Note: the PDK is modified. The flow below ran on IHP SG13G2 with a modified .lib file, in which the cells' delays, pin capacitances and power were randomly rescaled. The results are therefore not those of the original IHP SG13G2. The other PDK files (.lef, .gds, wire RC) are unchanged.

`src/rtl/universal_shift_register_pkg.sv`:
```
// Shared definitions for the universal shift register slice: the Mode
// encoding, the default register width and the ShiftCount width helper.
// Optional feature macro used elsewhere in this slice: USR_ROTATE_EN.
package usr_pkg;

  // Default register width in bits (legal range 2..64).
  localparam int USR_DEFAULT_WIDTH = 8;

  // Operation select carried on the Mode bus.
  typedef enum logic [1:0] {
    MODE_HOLD = 2'b00,
    MODE_SHR  = 2'b01,
    MODE_SHL  = 2'b10,
    MODE_LOAD = 2'b11
  } usr_mode_e;

  // Width of ShiftCount: enough bits to hold 0..WIDTH-1.
  function automatic int usr_count_width(input int width);
    return (width < 2) ? 1 : $clog2(width);
  endfunction

endpackage

```
`src/rtl/universal_shift_register_if.sv`:
```
// Bus bundle for the universal shift register. The master side drives the
// mode and data inputs; the slave side (the register) drives the register
// view, the frame counter and the frame-done pulse.
// The optional Rotate input (USR_ROTATE_EN) is a plain port on the top
// module and is not part of this bundle.
interface universal_shift_register_if
  import usr_pkg::*;
#(
  parameter int WIDTH = USR_DEFAULT_WIDTH
);

  localparam int CW = usr_count_width(WIDTH);

  usr_mode_e        Mode;
  logic             SerialInR;
  logic             SerialInL;
  logic [WIDTH-1:0] ParallelIn;
  logic [WIDTH-1:0] ParallelOut;
  logic             ShiftOutR;
  logic             ShiftOutL;
  logic [CW-1:0]    ShiftCount;
  logic             FrameDone;

  modport master (
    output Mode,
    output SerialInR,
    output SerialInL,
    output ParallelIn,
    input  ParallelOut,
    input  ShiftOutR,
    input  ShiftOutL,
    input  ShiftCount,
    input  FrameDone
  );

  modport slave (
    input  Mode,
    input  SerialInR,
    input  SerialInL,
    input  ParallelIn,
    output ParallelOut,
    output ShiftOutR,
    output ShiftOutL,
    output ShiftCount,
    output FrameDone
  );

endinterface

```
`src/rtl/usr_frame_counter.sv`:
```
// Frame counter for the universal shift register. Counts shift strobes
// modulo WIDTH and raises a registered one-cycle done pulse in the cycle
// after the shift that completes a frame. A clear aborts the current frame
// without a done pulse. Hold cycles (no strobe, no clear) keep the count.
module usr_frame_counter
  import usr_pkg::*;
#(
  parameter int WIDTH = USR_DEFAULT_WIDTH,
  localparam int CW   = usr_count_width(WIDTH)
) (
  input  logic          Clk,
  input  logic          Rst_n,
  input  logic          i_shift,
  input  logic          i_clear,
  output logic [CW-1:0] o_count,
  output logic          o_done
);

  localparam logic [CW-1:0] LAST_COUNT = CW'(WIDTH - 1);

  logic [CW-1:0] r_count;
  logic          r_done;
  logic [CW-1:0] w_count_next;
  logic          w_done_next;
  logic          w_last;

  assign w_last = (r_count == LAST_COUNT);

  // Next count and done: clear wins, a shift advances or wraps, else hold.
  always_comb begin
    w_count_next = r_count;
    w_done_next  = 1'b0;
    if (i_clear) begin
      w_count_next = '0;
    end else if (i_shift) begin
      if (w_last) begin
        w_count_next = '0;
        w_done_next  = 1'b1;
      end else begin
        w_count_next = r_count + CW'(1);
      end
    end
  end

  // Count and done flops; reset discards any partial frame.
  always_ff @(posedge Clk or negedge Rst_n) begin
    if (!Rst_n) begin
      r_count <= '0;
      r_done  <= 1'b0;
    end else begin
      r_count <= w_count_next;
      r_done  <= w_done_next;
    end
  end

  assign o_count = r_count;
  assign o_done  = r_done;

endmodule

```
`src/rtl/universal_shift_register.sv`:
```
// Universal shift register: hold, shift right, shift left and parallel
// load, with a frame counter that pulses FrameDone every WIDTH shifts.
// All outputs come straight from flops.
// Optional feature: define USR_ROTATE_EN to add the Rotate input, which
// turns shifts into rotates (serial inputs ignored while Rotate is 1).
module universal_shift_register
  import usr_pkg::*;
#(
  parameter int               WIDTH     = USR_DEFAULT_WIDTH,
  parameter logic [WIDTH-1:0] RESET_VAL = '0
) (
  input  logic                        Clk,
  input  logic                        Rst_n,
`ifdef USR_ROTATE_EN
  input  logic                        Rotate,
`endif
  universal_shift_register_if.slave   bus
);

  localparam int CW = usr_count_width(WIDTH);

  logic [WIDTH-1:0] r_q;
  logic [WIDTH-1:0] w_q_next;
  logic             w_fill_msb;
  logic             w_fill_lsb;
  logic             w_shift;
  logic             w_clear;
  logic [CW-1:0]    w_count;
  logic             w_done;

  // Bits entering the register ends: serial inputs, or the opposite end
  // of the register when rotating.
`ifdef USR_ROTATE_EN
  assign w_fill_msb = Rotate ? r_q[0]       : bus.SerialInR;
  assign w_fill_lsb = Rotate ? r_q[WIDTH-1] : bus.SerialInL;
`else
  assign w_fill_msb = bus.SerialInR;
  assign w_fill_lsb = bus.SerialInL;
`endif

  assign w_shift = (bus.Mode == MODE_SHR) || (bus.Mode == MODE_SHL);
  assign w_clear = (bus.Mode == MODE_LOAD);

  // Per-bit next-state multiplexer; end bits take the fill bits.
  genvar gi;
  generate
    for (gi = 0; gi < WIDTH; gi++) begin : g_bit
      logic w_shr_src;
      logic w_shl_src;
      logic w_bit_next;

      if (gi == WIDTH - 1) begin : g_shr_msb
        assign w_shr_src = w_fill_msb;
      end else begin : g_shr_mid
        assign w_shr_src = r_q[gi+1];
      end

      if (gi == 0) begin : g_shl_lsb
        assign w_shl_src = w_fill_lsb;
      end else begin : g_shl_mid
        assign w_shl_src = r_q[gi-1];
      end

      // Select this bit's next value from the current mode.
      always_comb begin
        w_bit_next = r_q[gi];
        unique case (bus.Mode)
          MODE_HOLD: w_bit_next = r_q[gi];
          MODE_SHR:  w_bit_next = w_shr_src;
          MODE_SHL:  w_bit_next = w_shl_src;
          MODE_LOAD: w_bit_next = bus.ParallelIn[gi];
        endcase
      end

      assign w_q_next[gi] = w_bit_next;
    end
  endgenerate

  // Register contents; reset forces RESET_VAL immediately.
  always_ff @(posedge Clk or negedge Rst_n) begin
    if (!Rst_n) begin
      r_q <= RESET_VAL;
    end else begin
      r_q <= w_q_next;
    end
  end

  usr_frame_counter #(
    .WIDTH (WIDTH)
  ) u_frame_counter (
    .Clk     (Clk),
    .Rst_n   (Rst_n),
    .i_shift (w_shift),
    .i_clear (w_clear),
    .o_count (w_count),
    .o_done  (w_done)
  );

  assign bus.ParallelOut = r_q;
  assign bus.ShiftOutR   = r_q[0];
  assign bus.ShiftOutL   = r_q[WIDTH-1];
  assign bus.ShiftCount  = w_count;
  assign bus.FrameDone   = w_done;

endmodule

```
`src/flat_wrapper.sv`:
```
// flat-port wrapper written by rule: the top's interface ports become plain ports
module universal_shift_register_flat import usr_pkg::*;
#(
  parameter int               WIDTH     = USR_DEFAULT_WIDTH,
  parameter logic [WIDTH-1:0] RESET_VAL = '0
)
  (Clk, Rst_n, bus_Mode, bus_SerialInR, bus_SerialInL, bus_ParallelIn, bus_ParallelOut, bus_ShiftOutR, bus_ShiftOutL, bus_ShiftCount, bus_FrameDone);
  universal_shift_register_if #(.WIDTH(WIDTH)) bus_i ();
  input  logic Clk;
  input  logic Rst_n;
  input wire logic [$bits(bus_i.Mode)-1:0] bus_Mode;
  input wire logic [$bits(bus_i.SerialInR)-1:0] bus_SerialInR;
  input wire logic [$bits(bus_i.SerialInL)-1:0] bus_SerialInL;
  input wire logic [$bits(bus_i.ParallelIn)-1:0] bus_ParallelIn;
  output wire logic [$bits(bus_i.ParallelOut)-1:0] bus_ParallelOut;
  output wire logic [$bits(bus_i.ShiftOutR)-1:0] bus_ShiftOutR;
  output wire logic [$bits(bus_i.ShiftOutL)-1:0] bus_ShiftOutL;
  output wire logic [$bits(bus_i.ShiftCount)-1:0] bus_ShiftCount;
  output wire logic [$bits(bus_i.FrameDone)-1:0] bus_FrameDone;
  assign bus_i.Mode = bus_Mode;
  assign bus_i.SerialInR = bus_SerialInR;
  assign bus_i.SerialInL = bus_SerialInL;
  assign bus_i.ParallelIn = bus_ParallelIn;
  assign bus_ParallelOut = bus_i.ParallelOut;
  assign bus_ShiftOutR = bus_i.ShiftOutR;
  assign bus_ShiftOutL = bus_i.ShiftOutL;
  assign bus_ShiftCount = bus_i.ShiftCount;
  assign bus_FrameDone = bus_i.FrameDone;
  universal_shift_register #(.WIDTH(WIDTH), .RESET_VAL(RESET_VAL)) u_core (.Clk(Clk), .Rst_n(Rst_n), .bus(bus_i));
endmodule
```
`config.mk`:
```
export PLATFORM = ihp-sg13g2
export DESIGN_NAME = universal_shift_register_flat
export DESIGN_NICKNAME = d
export VERILOG_FILES = /design/src/rtl/universal_shift_register_pkg.sv /design/src/rtl/universal_shift_register_if.sv /design/src/rtl/usr_frame_counter.sv /design/src/rtl/universal_shift_register.sv /design/src/flat_wrapper.sv
export SDC_FILE = /design/constraint.sdc
export NUM_CORES = 1
export LEC_CHECK = 0
export ABC_AREA = 1
export BUFFER_PORTS_ARGS = -buffer_cell sg13g2_buf_2
export CAP_MARGIN = 15
export CORE_AREA = 18 18 81 84
export DETAILED_ROUTE_END_ITERATION = 16
export DIE_AREA = 0 0 99 102
export HOLD_SLACK_MARGIN = 0.03
export LIB_FILES = /design/modified/sg13g2_stdcell_typ_1p20V_25C.lib
export SLEW_MARGIN = 30
export SYNTH_ARGS = -nofsm -noshare
export SYNTH_HDL_FRONTEND = slang
export SYNTH_SLANG_ARGS = --single-unit
```
`constraint.sdc`:
```
create_clock -name Clk -period 1.3 [get_ports Clk]
set_input_delay 0.26 -clock Clk [delete_from_list [all_inputs] [get_ports Clk]]
set_output_delay 0.26 -clock Clk [all_outputs]
set_load 0.02 [all_outputs]
```
`ihp-sg13g2_excerpts/config.mk`:
```
# Some lines of ihp-sg13g2/config.mk
# A value set with ?= is a default, which the design's own settings replace.
export DONT_USE_CELLS += \
sg13g2_lgcp_1 \
sg13g2_sighold \
sg13g2_slgcp_1 \
sg13g2_dfrbp_2
export CORE_MARGIN ?= 17.5
export PLACE_DENSITY ?= 0.65
export MIN_ROUTING_LAYER    ?= Metal2
export MAX_ROUTING_LAYER    ?= Metal5
```
`ihp-sg13g2_excerpts/tech.lef`:
```
# Some lines of ihp-sg13g2/lef/sg13g2_tech.lef
LAYER Metal2
  TYPE ROUTING ;
  DIRECTION VERTICAL ;
  PITCH 0.48 ;
  WIDTH 0.20 ;
END Metal2
LAYER Metal3
  TYPE ROUTING ;
  DIRECTION HORIZONTAL ;
  PITCH 0.42 ;
  WIDTH 0.20 ;
END Metal3
LAYER Metal4
  TYPE ROUTING ;
  DIRECTION VERTICAL ;
  PITCH 0.48 ;
  WIDTH 0.20 ;
END Metal4
LAYER Metal5
  TYPE ROUTING ;
  DIRECTION HORIZONTAL ;
  PITCH 0.42 ;
  WIDTH 0.20 ;
END Metal5
# Some lines of ihp-sg13g2/lef/sg13g2_stdcell.lef
SITE CoreSite
  CLASS CORE ;
  SIZE 0.48 BY 3.78 ;
END CoreSite
```
`ihp-sg13g2_excerpts/setRC.tcl`:
```
# Some lines of ihp-sg13g2/setRC.tcl
# Resistance in kohm and capacitance in pF, per um of wire. Final timing uses extracted values instead.
set_layer_rc -layer Metal2 -resistance 2.53519E-03 -capacitance 1.69121E-04
set_layer_rc -layer Metal3 -resistance 1.54329E-03 -capacitance 1.82832E-04
set_layer_rc -layer Metal4 -resistance 6.31424E-04 -capacitance 1.66454E-04
set_layer_rc -layer Metal5 -resistance 6.84051E-04 -capacitance 8.57431E-05
set_wire_rc -signal -resistance 2.07259E-03 -capacitance 1.73072E-04
set_wire_rc -clock -resistance 2.48603E-03 -capacitance 1.44812E-04
```
`ihp-sg13g2_excerpts/modified/cells.lib`:
```
/* modified .lib: these are not the original PDK's values */
/* An excerpt, not the whole library; the values are the modified ones that the flow read. It holds,
   for a selection of cell families, the type with the most instances after synthesis of the first
   run. Some cells of the worst setup path after synthesis of the first run are included. Delay
   tables are given for some arcs of that path, cut to the rows and columns near its slews and
   loads. Of an arc's conditions, only those that set its delay on the path are kept. The other
   tables are samples, cut to their first index points. Everything else is left out. */
/* /design/modified/sg13g2_stdcell_typ_1p20V_25C.lib (modified) */
library (sg13g2_stdcell_typ_1p20V_25C) {
  delay_model : table_lookup;
  capacitive_load_unit (1,pf);
  leakage_power_unit : "1pW";
  time_unit : "1ns";
  voltage_unit : "1V";
  nom_voltage : 1.2;
  power_lut_template (POWER_7x7ds1) {
    variable_1 : input_transition_time;
    variable_2 : total_output_net_capacitance;
  }
  lu_table_template (TIMING_DELAY_7x7ds1) {
    variable_1 : input_net_transition;
    variable_2 : total_output_net_capacitance;
  }
  power_lut_template (passive_POWER_7x1ds1) {
    variable_1 : input_transition_time;
  }
  cell (sg13g2_a21oi_1) {
    area : 9.072;
    cell_leakage_power : 127.069;
    pin (Y) {
      direction : "output";
      function : "!((A1*A2)+B1)";
      max_capacitance : 0.3;
      timing () {
        related_pin : "B1";
        timing_sense : negative_unate;
        timing_type : combinational;
        when : "(A1 * !A2)";
        cell_fall (TIMING_DELAY_7x7ds1) {
          index_1 ("0.0186, 0.0966");
          index_2 ("0.001, 0.0234, 0.039");
          values ( \
            "0.0162506, 0.0542778, 0.0796284", \
            "0.0321554, 0.0879818, 0.115546" \
          );
        }
      }
      internal_power () {
        related_pin : "B1";
        rise_power (POWER_7x7ds1) {
          index_1 ("0.0186, 0.0966, 0.174");
          index_2 ("0.001, 0.0234, 0.039");
          values ( \
            "0.00361584, 0.00433728, 0.00427072", \
            "0.00352, 0.00393602, 0.00401346", \
            "0.00376829, 0.00381259, 0.00390853" \
          );
        }
      }
    }
    pin (A1) {
      direction : "input";
      capacitance : 0.00331531;
      rise_capacitance : 0.00328451;
      fall_capacitance : 0.00334611;
    }
    pin (A2) {
      direction : "input";
      capacitance : 0.00335444;
      rise_capacitance : 0.0034054;
      fall_capacitance : 0.00330348;
    }
    pin (B1) {
      direction : "input";
      capacitance : 0.00316612;
      rise_capacitance : 0.00324368;
      fall_capacitance : 0.00308857;
    }
  }
  cell (sg13g2_buf_1) {
    area : 7.2576;
    cell_leakage_power : 65.087;
    pin (X) {
      direction : "output";
      function : "A";
      max_capacitance : 0.3;
    }
    pin (A) {
      direction : "input";
      capacitance : 0.00221812;
      rise_capacitance : 0.00224688;
      fall_capacitance : 0.00218937;
    }
  }
  cell (sg13g2_buf_16) {
    area : 45.36;
    pin (X) {
      direction : "output";
      function : "A";
      max_capacitance : 4.8;
      timing () {
        related_pin : "A";
        timing_sense : positive_unate;
        timing_type : combinational;
        cell_fall (TIMING_DELAY_7x7ds1) {
          index_1 ("0.0186, 0.0966");
          index_2 ("0.001, 0.3744");
          values ( \
            "0.0517608, 0.106239", \
            "0.0821287, 0.137668" \
          );
        }
      }
    }
    pin (A) {
      direction : "input";
      capacitance : 0.0167089;
      rise_capacitance : 0.0169891;
      fall_capacitance : 0.0164287;
    }
  }
  cell (sg13g2_dfrbpq_1) {
    area : 48.9888;
    cell_leakage_power : 342.046;
    pin (Q) {
      direction : "output";
      function : "IQ";
      max_capacitance : 0.3;
      timing () {
        related_pin : "CLK";
        timing_sense : non_unate;
        timing_type : rising_edge;
        cell_rise (TIMING_DELAY_7x7ds1) {
          index_1 ("0.0186, 0.0966");
          index_2 ("0.001, 0.0234, 0.039");
          values ( \
            "0.15006, 0.212694, 0.254277", \
            "0.186128, 0.249314, 0.291009" \
          );
        }
      }
    }
    pin (CLK) {
      direction : "input";
      capacitance : 0.00271429;
      rise_capacitance : 0.00290996;
      fall_capacitance : 0.002486;
      internal_power () {
        rise_power (passive_POWER_7x1ds1) {
          index_1 ("0.0186, 0.0966, 0.174");
          values ( \
            "0.0127038, 0.0122596, 0.0122899" \
          );
        }
      }
    }
    pin (D) {
      direction : "input";
      capacitance : 0.00139123;
      rise_capacitance : 0.00138134;
      fall_capacitance : 0.00140113;
    }
    pin (RESET_B) {
      direction : "input";
      capacitance : 0.00498493;
      rise_capacitance : 0.00499466;
      fall_capacitance : 0.00497681;
    }
    ff (IQ,IQN) {
      clear : "RESET_B'";
      clocked_on : "CLK";
      next_state : "D";
    }
  }
  cell (sg13g2_inv_1) {
    area : 5.4432;
    cell_leakage_power : 57.9629;
    pin (Y) {
      direction : "output";
      function : "!(A)";
      max_capacitance : 0.3;
    }
    pin (A) {
      direction : "input";
      capacitance : 0.00295347;
      rise_capacitance : 0.00300678;
      fall_capacitance : 0.00290018;
    }
  }
  cell (sg13g2_inv_4) {
    area : 10.8864;
    pin (Y) {
      direction : "output";
      function : "!(A)";
      max_capacitance : 1.2;
      timing () {
        related_pin : "A";
        timing_sense : negative_unate;
        timing_type : combinational;
        cell_fall (TIMING_DELAY_7x7ds1) {
          index_1 ("0.0186, 0.0966, 0.174");
          index_2 ("0.001, 0.0936");
          values ( \
            "0.0174031, 0.0771623", \
            "0.0342189, 0.125914", \
            "0.0427293, 0.162241" \
          );
        }
      }
    }
    pin (A) {
      direction : "input";
      capacitance : 0.0115577;
      rise_capacitance : 0.011765;
      fall_capacitance : 0.0113504;
    }
  }
  cell (sg13g2_nand3_1) {
    area : 9.072;
    cell_leakage_power : 68.876;
    pin (Y) {
      direction : "output";
      function : "!(A*B*C)";
      max_capacitance : 0.3;
      timing () {
        related_pin : "A";
        timing_sense : negative_unate;
        timing_type : combinational;
        cell_rise (TIMING_DELAY_7x7ds1) {
          index_1 ("0.0186, 0.0966, 0.174");
          index_2 ("0.001, 0.0234");
          values ( \
            "0.026131, 0.0911749", \
            "0.0502801, 0.135015", \
            "0.0622634, 0.169853" \
          );
        }
      }
      internal_power () {
        related_pin : "C";
        rise_power (POWER_7x7ds1) {
          index_1 ("0.0186, 0.0966, 0.174");
          index_2 ("0.001, 0.0234");
          values ( \
            "0.00274748, 0.0027614", \
            "0.00249945, 0.00263676", \
            "0.00256941, 0.00257087" \
          );
        }
      }
    }
    pin (A) {
      direction : "input";
      capacitance : 0.00267819;
      rise_capacitance : 0.00271164;
      fall_capacitance : 0.00264473;
    }
    pin (B) {
      direction : "input";
      capacitance : 0.00279883;
      rise_capacitance : 0.00289687;
      fall_capacitance : 0.00270079;
    }
    pin (C) {
      direction : "input";
      capacitance : 0.00277063;
      rise_capacitance : 0.00288323;
      fall_capacitance : 0.00265802;
    }
  }
  cell (sg13g2_nor2_2) {
    area : 10.8864;
    cell_leakage_power : 200.692;
    pin (Y) {
      direction : "output";
      function : "!(A+B)";
      max_capacitance : 0.3;
      timing () {
        related_pin : "B";
        timing_sense : negative_unate;
        timing_type : combinational;
        cell_rise (TIMING_DELAY_7x7ds1) {
          index_1 ("0.0186, 0.0966, 0.174");
          index_2 ("0.001, 0.0234");
          values ( \
            "0.0350988, 0.112228", \
            "0.0582909, 0.150563", \
            "0.070225, 0.182623" \
          );
        }
      }
    }
    pin (A) {
      direction : "input";
      capacitance : 0.00591939;
      rise_capacitance : 0.00587275;
      fall_capacitance : 0.00596602;
    }
    pin (B) {
      direction : "input";
      capacitance : 0.00571641;
      rise_capacitance : 0.00586614;
      fall_capacitance : 0.00556666;
    }
  }
  cell (sg13g2_or2_1) {
    area : 9.072;
    cell_leakage_power : 63.1923;
    pin (X) {
      direction : "output";
      function : "(A+B)";
      max_capacitance : 0.3;
      timing () {
        related_pin : "A";
        timing_sense : positive_unate;
        timing_type : combinational;
        cell_rise (TIMING_DELAY_7x7ds1) {
          index_1 ("0.0186, 0.0966, 0.174");
          index_2 ("0.001, 0.0234");
          values ( \
            "0.0462207, 0.10032", \
            "0.0766949, 0.131223", \
            "0.0963475, 0.151588" \
          );
        }
      }
    }
    pin (A) {
      direction : "input";
      capacitance : 0.00316;
      rise_capacitance : 0.0031479;
      fall_capacitance : 0.00317208;
    }
    pin (B) {
      direction : "input";
      capacitance : 0.00294031;
      rise_capacitance : 0.00300667;
      fall_capacitance : 0.00287395;
    }
  }
}
```
The following results are with the modified .lib, not the original.
### Yosys cells after proc, flatten, opt, wreduce, memory -nomap -nowiden

Cells that the tools add are included.

* eq/ne operators: 4
* add/subtract/negate cells: 1
* reductions and logical operators: 3
* muxes and demuxes: 14

Operator list (number)
* $pmux 1 s3: 8
* $mux 3: 3
* $eq 2x2->1 const B: 2
* $add 3x1->3 const B: 1
* $eq 3x3->1 const B: 1
* $mux 1: 3
* $eq 2x1->1 const B: 1
* $logic_not 2->1: 1
* $reduce_bool 2->1: 1
* $logic_or 1x1->1: 1

* output and inout port bits: 14
* flip-flop bits (word level): 12
* logic and storage cells: 25
* input bits: 14

### Longest topological paths before layout

Gate-level depths: netlist of the first run.

* word-level depth: 4
* mapped depth: 6
* gate-level depth less buffers: 5

### Modules after synthesis

A second synthesis of the first run with hierarchy kept.

* cell total of the unflattened synthesis: 89
* area, all modules: 1290.0 um^2

Modules (own cells, without submodules)
* universal_shift_register: area an instance 961.6 um^2, seq. area each 391.9 um^2, cells an instance 71, times used 1
* usr_frame_counter: area an instance 328.4 um^2, seq. area each 196.0 um^2, cells an instance 18, times used 1

### Worst setup path before layout of the first run

Ideal clock, no wire load.

* path kind: input to register
* start point: in bus_Mode[0]
* end point: reg u_core.r_q[1], in the netlist u_core.bus.ParallelOut[1]
* arrival time: 0.568 ns
* buffers on the path: 1
* path slack: 0.617 ns
* required time: 1.185 ns
* library setup time: 0.115 ns
* cell stages on the path: 5
* cells stage by stage: buf_16 -> nor2_2 -> inv_4 -> nor2_2 -> a21oi_1

* longest elaborated chain between the ends: 2
* elaborated cells between the ends (all ways): 5
* those cells by class: eq/ne: 3; mux: 1; reduce/logical: 1

Ends and longest elaborated chain
* start: declaration: RTL line flat_wrapper.sv:11 `input wire logic [$bits(bus_i.Mode)-1:0] bus_Mode;`
* $eq 2x1->1 or $eq 2x2->1 (tied branches): RTL line universal_shift_register.sv:67 `unique case (bus.Mode)`
* $pmux 1 s3: RTL line universal_shift_register.sv:67
* end signal: assignment: RTL line universal_shift_register.sv:84 `r_q <= w_q_next;`
* end: declaration: RTL line universal_shift_register.sv:22 `logic [WIDTH-1:0] r_q;`

Parallel ways exist; a longest one is shown, timed or not.
A chain may end at the register's enable or synchronous reset.

### Worst setup path in the final report of the first run

* start point: in bus_Mode[1]
* end point: reg u_core.r_q[5], in the netlist u_core.bus.ParallelOut[5]

Same word-level chain as after synthesis.

### Use of the excerpt's cells after synthesis of the first run

Instances and area
* a21oi_1: number 18, area of all instances 163.3 um^2
* dfrbpq_1: number 12, area of all instances 587.9 um^2
* nand3_1: number 11, area of all instances 99.8 um^2
* nor2_2: number 9, area of all instances 98.0 um^2
* inv_1: number 9, area of all instances 49.0 um^2
* inv_4: number 2, area of all instances 21.8 um^2
* buf_1: number 2, area of all instances 14.5 um^2
* buf_16: number 1, area of all instances 45.4 um^2
* or2_1: number 1, area of all instances 9.1 um^2
* types not in the excerpt (7): number 20, area of all instances 206.7 um^2
* total: number 85, area of all instances 1295.3 um^2

### Cell delays on the worst setup path before layout of the first run

Ideal clock, no wire load.

* path kind: input to register
* arrival at the input port: 0.2600 ns

Arc by arc
* buf_16: timing arc A to X, edge in and out fall to fall, input transition 0.0000 ns, output load 0.0349 pF, arc delay 0.0494 ns, output arrival 0.3094 ns
* nor2_2: timing arc A to Y, edge in and out fall to rise, input transition 0.0180 ns, output load 0.0172 pF, arc delay 0.0989 ns, output arrival 0.4083 ns
* inv_4: timing arc A to Y, edge in and out rise to fall, input transition 0.0990 ns, output load 0.0478 pF, arc delay 0.0813 ns, output arrival 0.4896 ns
* nor2_2: timing arc B to Y, edge in and out fall to rise, input transition 0.0593 ns, output load 0.0032 pF, arc delay 0.0557 ns, output arrival 0.5453 ns
* a21oi_1: timing arc B1 to Y, edge in and out rise to fall, input transition 0.0453 ns, output load 0.0014 pF, arc delay 0.0225 ns, output arrival 0.5678 ns

* arrival time: 0.5678 ns
* required time: 1.1850 ns
* path slack: 0.6172 ns

The following results are with the modified .lib, not the original.
==> results of run 1 <==
-- worst reg2reg max path: stages, from the launching register on --
cell and delay [ps]:
dfrbpq_1 230, nand2_1 90, nand2b_1 50, nand3_1 80
nand2_1 40
-- cell families after synthesis --
group | after synthesis
AOI/OAI and AO/OA | 22
DFF | 12
buffers and inverters | 16
and+or+nand+nor | 35
-- registers in the layout, indices dropped and copies added, names as in the netlist --
name and count:
u_core.u_frame_counter.o_count 3, u_core.bus.ParallelOut 8, u_core.u_frame_counter.o_done 1
-- worst max-delay path by stage --
stage	start	end	slack (ps)	depth (start not counted)
finish	bus_Mode[1]	u_core.bus.ParallelOut[5]	490	6
global route	bus_Mode[1]	u_core.bus.ParallelOut[5]	440	6
CTS	bus_Mode[1]	u_core.bus.ParallelOut[5]	490	6
detailed placement	bus_Mode[1]	u_core.bus.ParallelOut[5]	350	6
global placement	bus_Mode[1]	u_core.u_frame_counter.o_count[2]	360	6
floorplan	bus_Mode[0]	u_core.bus.ParallelOut[1]	620	5
-- cell type report --
type,instances,area share
timing repair buffer,32,0.184
inverter,12,0.0688
sequential,12,0.384
clock buffer,3,0.0178
multi-input combinational,57,0.345
-- layout by cell type, fill, tap and decap left out, types with 2 or more instances in the layout --
master	Yosys	layout
a22oi_1	4	4
inv_4	2	2
a21oi_1	18	18
inv_1	9	9
buf_1	2	5
nand2_1	9	9
nand2_2	3	3
dfrbpq_1	12	12
nand3_1	11	11
nor2_2	9	9
buf_2	0	30
-- power by group through the flow --
stage / clock network, mW / logic, mW / registers, mW
after floorplan: 0 / 0.111 / 0.735
after global placement: 0 / 0.242 / 0.707
after detailed placement: 0 / 0.242 / 0.711
after CTS: 0.137 / 0.244 / 0.701
after global routing: 0.149 / 0.259 / 0.708
final: 0.132 / 0.240 / 0.699
-- synthesized netlist by cell type (all sizes together) --
cell type | count | area, um^2
a21oi | 18 | 163
or2 | 1 | 9.07
nand2b | 1 | 9.07
nand2 | 12 | 98.0
nand3 | 11 | 99.8
dfrbpq | 12 | 588
a22oi | 4 | 43.4
nor2 | 10 | 105
inv | 12 | 105
buf | 4 | 74.4
-- routing by layer --
layer / GRT usage / wire length (um)
Metal5: 0 / 0
Metal4: 0 / 13
Metal3: 0.0583 / 1160
Metal2: 0.0978 / 1490
==> results.yml, run 1 <==
run_status:
  outcome: "finished clean"
global_routing:
  grt_max_degree: 9
  antenna_found_initial: 0
  track_usage: 0.0381
  grt_pass1_wl_mm: 4.29
  gr-total-overflow: 0
  grt_pass1_vias: 688
die:
  start_util: 0.323
  dieArea_um2: 10100
  taps: 0
  rows: 17
  core_area_um2: 4010
  die_w_um: 99
  io_pins: 28
  die_height_um: 102
clock_network:
  numCtsBuffers: 3
  htree_levels: 1
  clk_pin_slew_worst_paths_ps: 50
  cts_max_path_buffers: 2
  cts_tree: "done"
  cts_root_buffer: "buf_2"
  clock_latency_ps: 130
  clkSinkCount: 12
  cts_hold_buf: 0
  ctsResizeCount: 0
  postCtsSetupBuffers: 0
synthesis:
  netlist_area_um2: 1300
  synthMuxAreaShare: 0
  ys_warn_count: 1
  ys_seq_area_frac: 0.454
  synth_xor_area_frac: 0
  yosys.area_share.simple: 0.248
  postSynthCellCount: 85
  synth_fp_nets: 99
  ys_ff_latch: 12
  avgSynthCellArea_um2: 15.2
  synth_compound_area_frac: 0.160
  yosysUniqueCellTypes: 16
  synth_comb_area_leader: "simple AND/OR/NAND/NOR gates"
worst_setup_path:
  cp_max_fo: 8
  timing.rr.end: "u_core.u_frame_counter.o_count[2]"
  r2r_slack_ps: 700
  ff2ff_path_depth: 4
  cp_top_family: "buffers and inverters"
  worstPathArrival_ps: 830
  crit_required_ps: 1320
  cp_cell_sequence: "buf_2 -> nor2_2 -> inv_4 -> buf_1 -> nor2_2 -> a21oi_1"
  cp_slowest_stage_delay_ps: 180
  cp-start-kind: "primary input"
  r2r-start: "u_core.u_frame_counter.o_count[0]"
  path_buf_inv: 3
  crit_path_end_kind: "flip-flop"
  path_class: "primary input to flip-flop"
  cpMaxStageDelayCell: "buf_1"
  cp_common_cell: "nor2_2"
timing:
  final.min_clock_period_ps: 813
  hold_viol_final: 0
  relSlewSlack: 0.918
  min_period_over_period: 0.625
  drv_fanout: 0
  setup_violations: 0
  rsz0062_at_grt: "no"
  setup_tns_ps: 0
  layout_setup_ws_ps: 487
  hold_slack_ps: 278
  skew_ps: 2.61
  max_freq_ghz: 1.23
  slew_viol_final: 0
  worst_slew_pin_slew_ps: 205
finish:
  n_antenna_cell: 0
  finalNonFillerCells: 116
  multi_input_area_um2: 528
  area_delta_synth_final_pct: 18.1
  layout-drive-gt1-share: 0.388
  final_util: 0.381
  postLayoutCellArea_um2: 1530
  nets: 132
  seq_area_um2: 588
  fill_cells: 266
placement:
  placedCellCount: 113
  place_area_um2: 1500
  hpwl_mm: 2.23
  place.gp.congestion: 0.452
  port_buffers: 27
  post-place-ws_ps: 345
power:
  sw_frac_of_total: 0.222
  powerDensity_nw_per_um2: 700
  intPower_mw: 0.833
  leakage_nw: 148
  power_frac_comb: 0.224
  seqPwrFrac: 0.653
  power_mw: 1.07
  switchingPower_mw: 0.238
  ir_worst_vdd_mv: 4.60
  p_clk_frac: 0.123
detailed_routing:
  viasPerCell: 5.37
  drc: 0
  drt_wl_total_mm: 2.66
  vias: 623
  dr.pass1.iters: 4
  drt.antenna.violating_nets: 0
  routedWlPerCell_um: 23.0
  drt_iter0_drc: 46
hold_path:
  hold_start: "bus_ParallelIn[4]"
  hold_path_end: "u_core.bus.ParallelOut[4]"
  worstHoldPathCells: 3
  hp-class: "primary input to flip-flop"
run:
  max-cap-violations: 0
No activity file was read; power rests on OpenSTA's default activity.
==> inputs of run 2 (changes only) <==
==> constraint.sdc (replaced) <==
create_clock -name Clk -period 0.8 [get_ports Clk]
set_input_delay 0.16 -clock Clk [delete_from_list [all_inputs] [get_ports Clk]]
set_output_delay 0.16 -clock Clk [all_outputs]
set_load 0.02 [all_outputs]
The following results are with the modified .lib, not the original.
==> results.yml, run 2 (synthesized netlist as in run 1, its figures left out) <==
run_status:
  outcome: "finished clean"
clock_network:
  clkSinkCount: 12
  cts_hold_buf: 0
  htree_levels: 1
  cts_root_buffer: "buf_2"
  ctsResizeCount: 0
  clk_pin_slew_worst_paths_ps: 60
  postCtsSetupBuffers: 0
  numCtsBuffers: 3
  clock_latency_ps: 140
  cts_max_path_buffers: 2
  cts_tree: "done"
finish:
  largest_reg_flops: 8
  nets: 135
  layout_common_cells: "buf_2, a21oi_1, dfrbpq_1"
  postLayoutCellArea_um2: 1570
  layout-drive-gt1-share: 0.403
  fill_cells: 270
  area_delta_synth_final_pct: 21.3
  mostFrequentLayoutCell: "buf_2"
  final_util: 0.392
  finalNonFillerCells: 119
  n_antenna_cell: 0
worst_setup_path:
  cp_top_family: "flip-flops"
  cp_max_fo: 4
  worstPathArrival_ps: 490
  path_class: "flip-flop to primary output"
  r2r_slack_ps: 200
  crit_path_end_kind: "primary output"
  path_buf_inv: 1
  cp_cell_sequence: "buf_2"
  r2r-start: "u_core.u_frame_counter.o_count[0]"
  timing.rr.end: "u_core.u_frame_counter.o_count[2]"
  cpMaxStageDelayCell: "dfrbpq_1"
  crit_required_ps: 640
  cp-start-kind: "flip-flop"
  cp_slowest_stage_delay_ps: 240
  ff2ff_path_depth: 4
hold_path:
  hold_path_end: "u_core.bus.ParallelOut[5]"
  worstHoldPathCells: 3
  hold_start: "bus_ParallelIn[5]"
  hp-class: "primary input to flip-flop"
run:
  max-cap-violations: 0
die:
  start_util: 0.323
  dieArea_um2: 10100
  core_area_um2: 4010
  io_pins: 28
  die_w_um: 99
  rows: 17
  taps: 0
  die_height_um: 102
global_routing:
  grt_pass1_wl_mm: 4.38
  track_usage: 0.0397
  antenna_found_initial: 0
  grt_pass1_vias: 679
  gr-total-overflow: 0
  grt_max_degree: 8
detailed_routing:
  drt_wl_total_mm: 2.76
  drc: 0
  dr.pass1.iters: 3
  vias: 644
  routedWlPerCell_um: 23.2
  viasPerCell: 5.41
  drt.antenna.violating_nets: 0
  drt_iter0_drc: 34
placement:
  hpwl_mm: 2.27
  port_buffers: 27
  place.gp.congestion: 0.451
  place_area_um2: 1540
  post-place-ws_ps: 39.9
  placedCellCount: 116
timing:
  slew_viol_final: 0
  setup_tns_ps: 0
  skew_ps: 10.3
  relSlewSlack: 0.946
  setup_violations: 0
  layout_setup_ws_ps: 151
  min_period_over_period: 0.811
  rsz0062_at_grt: "no"
  worst_slew_pin_slew_ps: 136
  hold_viol_final: 0
  final.min_clock_period_ps: 649
  hold_slack_ps: 167
  max_freq_ghz: 1.54
  drv_fanout: 0
power:
  p_clk_frac: 0.127
  leakage_nw: 144
  ir_worst_vdd_mv: 5.47
  power_frac_comb: 0.228
  seqPwrFrac: 0.645
  switchingPower_mw: 0.401
  intPower_mw: 1.36
  sw_frac_of_total: 0.227
  power_mw: 1.76
  powerDensity_nw_per_um2: 1120
[run 2: worst max path at each step]
stage / depth (start not counted) / end / slack, ps / start
floorplan: 4 / u_core.u_frame_counter.o_count[2] / 200 / u_core.u_frame_counter.o_count[0]
global placement: 6 / u_core.bus.ParallelOut[3] / 60 / bus_Mode[1]
detailed placement: 5 / u_core.bus.ParallelOut[7] / 40 / bus_Mode[1]
CTS: 1 / bus_ParallelOut[5] / 150 / u_core.bus.ParallelOut[5]
global route: 1 / bus_ParallelOut[5] / 120 / u_core.bus.ParallelOut[5]
finish: 1 / bus_ParallelOut[5] / 150 / u_core.bus.ParallelOut[5]
[run 2: worst register-to-register path, stage by stage, from the launching register on]
cell and delay (ps):
dfrbpq_1 230, nand2_1 90, nand2b_1 50, nand3_1 80, nand2_1 50
[run 2: per-layer routing]
metal / wire, um / up-vias / track usage
Metal2: 1590 / 276 / 0.111
Metal3: 1140 / 8 / 0.0535
Metal1: - / 360 / -
Metal5: 0 / - / 0
Metal4: 32 / 0 / 0
[run 2: layout make-up]
type	count	area, um^2	share of cell area
flip-flops and latches	12	588	0.374
multi-input cells	57	528	0.336
clock buffers	3	27.2	0.0173
inverters	12	105	0.0670
repair buffers	35	323	0.206
[run 2: power groups by stage]
stage / logic [mW] / clock network (mW) / registers [mW]
floorplan: 0.180 / 0 / 1.19
global placement: 0.402 / 0 / 1.15
detailed placement: 0.407 / 0 / 1.15
CTS: 0.409 / 0.232 / 1.14
global route: 0.440 / 0.259 / 1.15
finish: 0.403 / 0.224 / 1.14
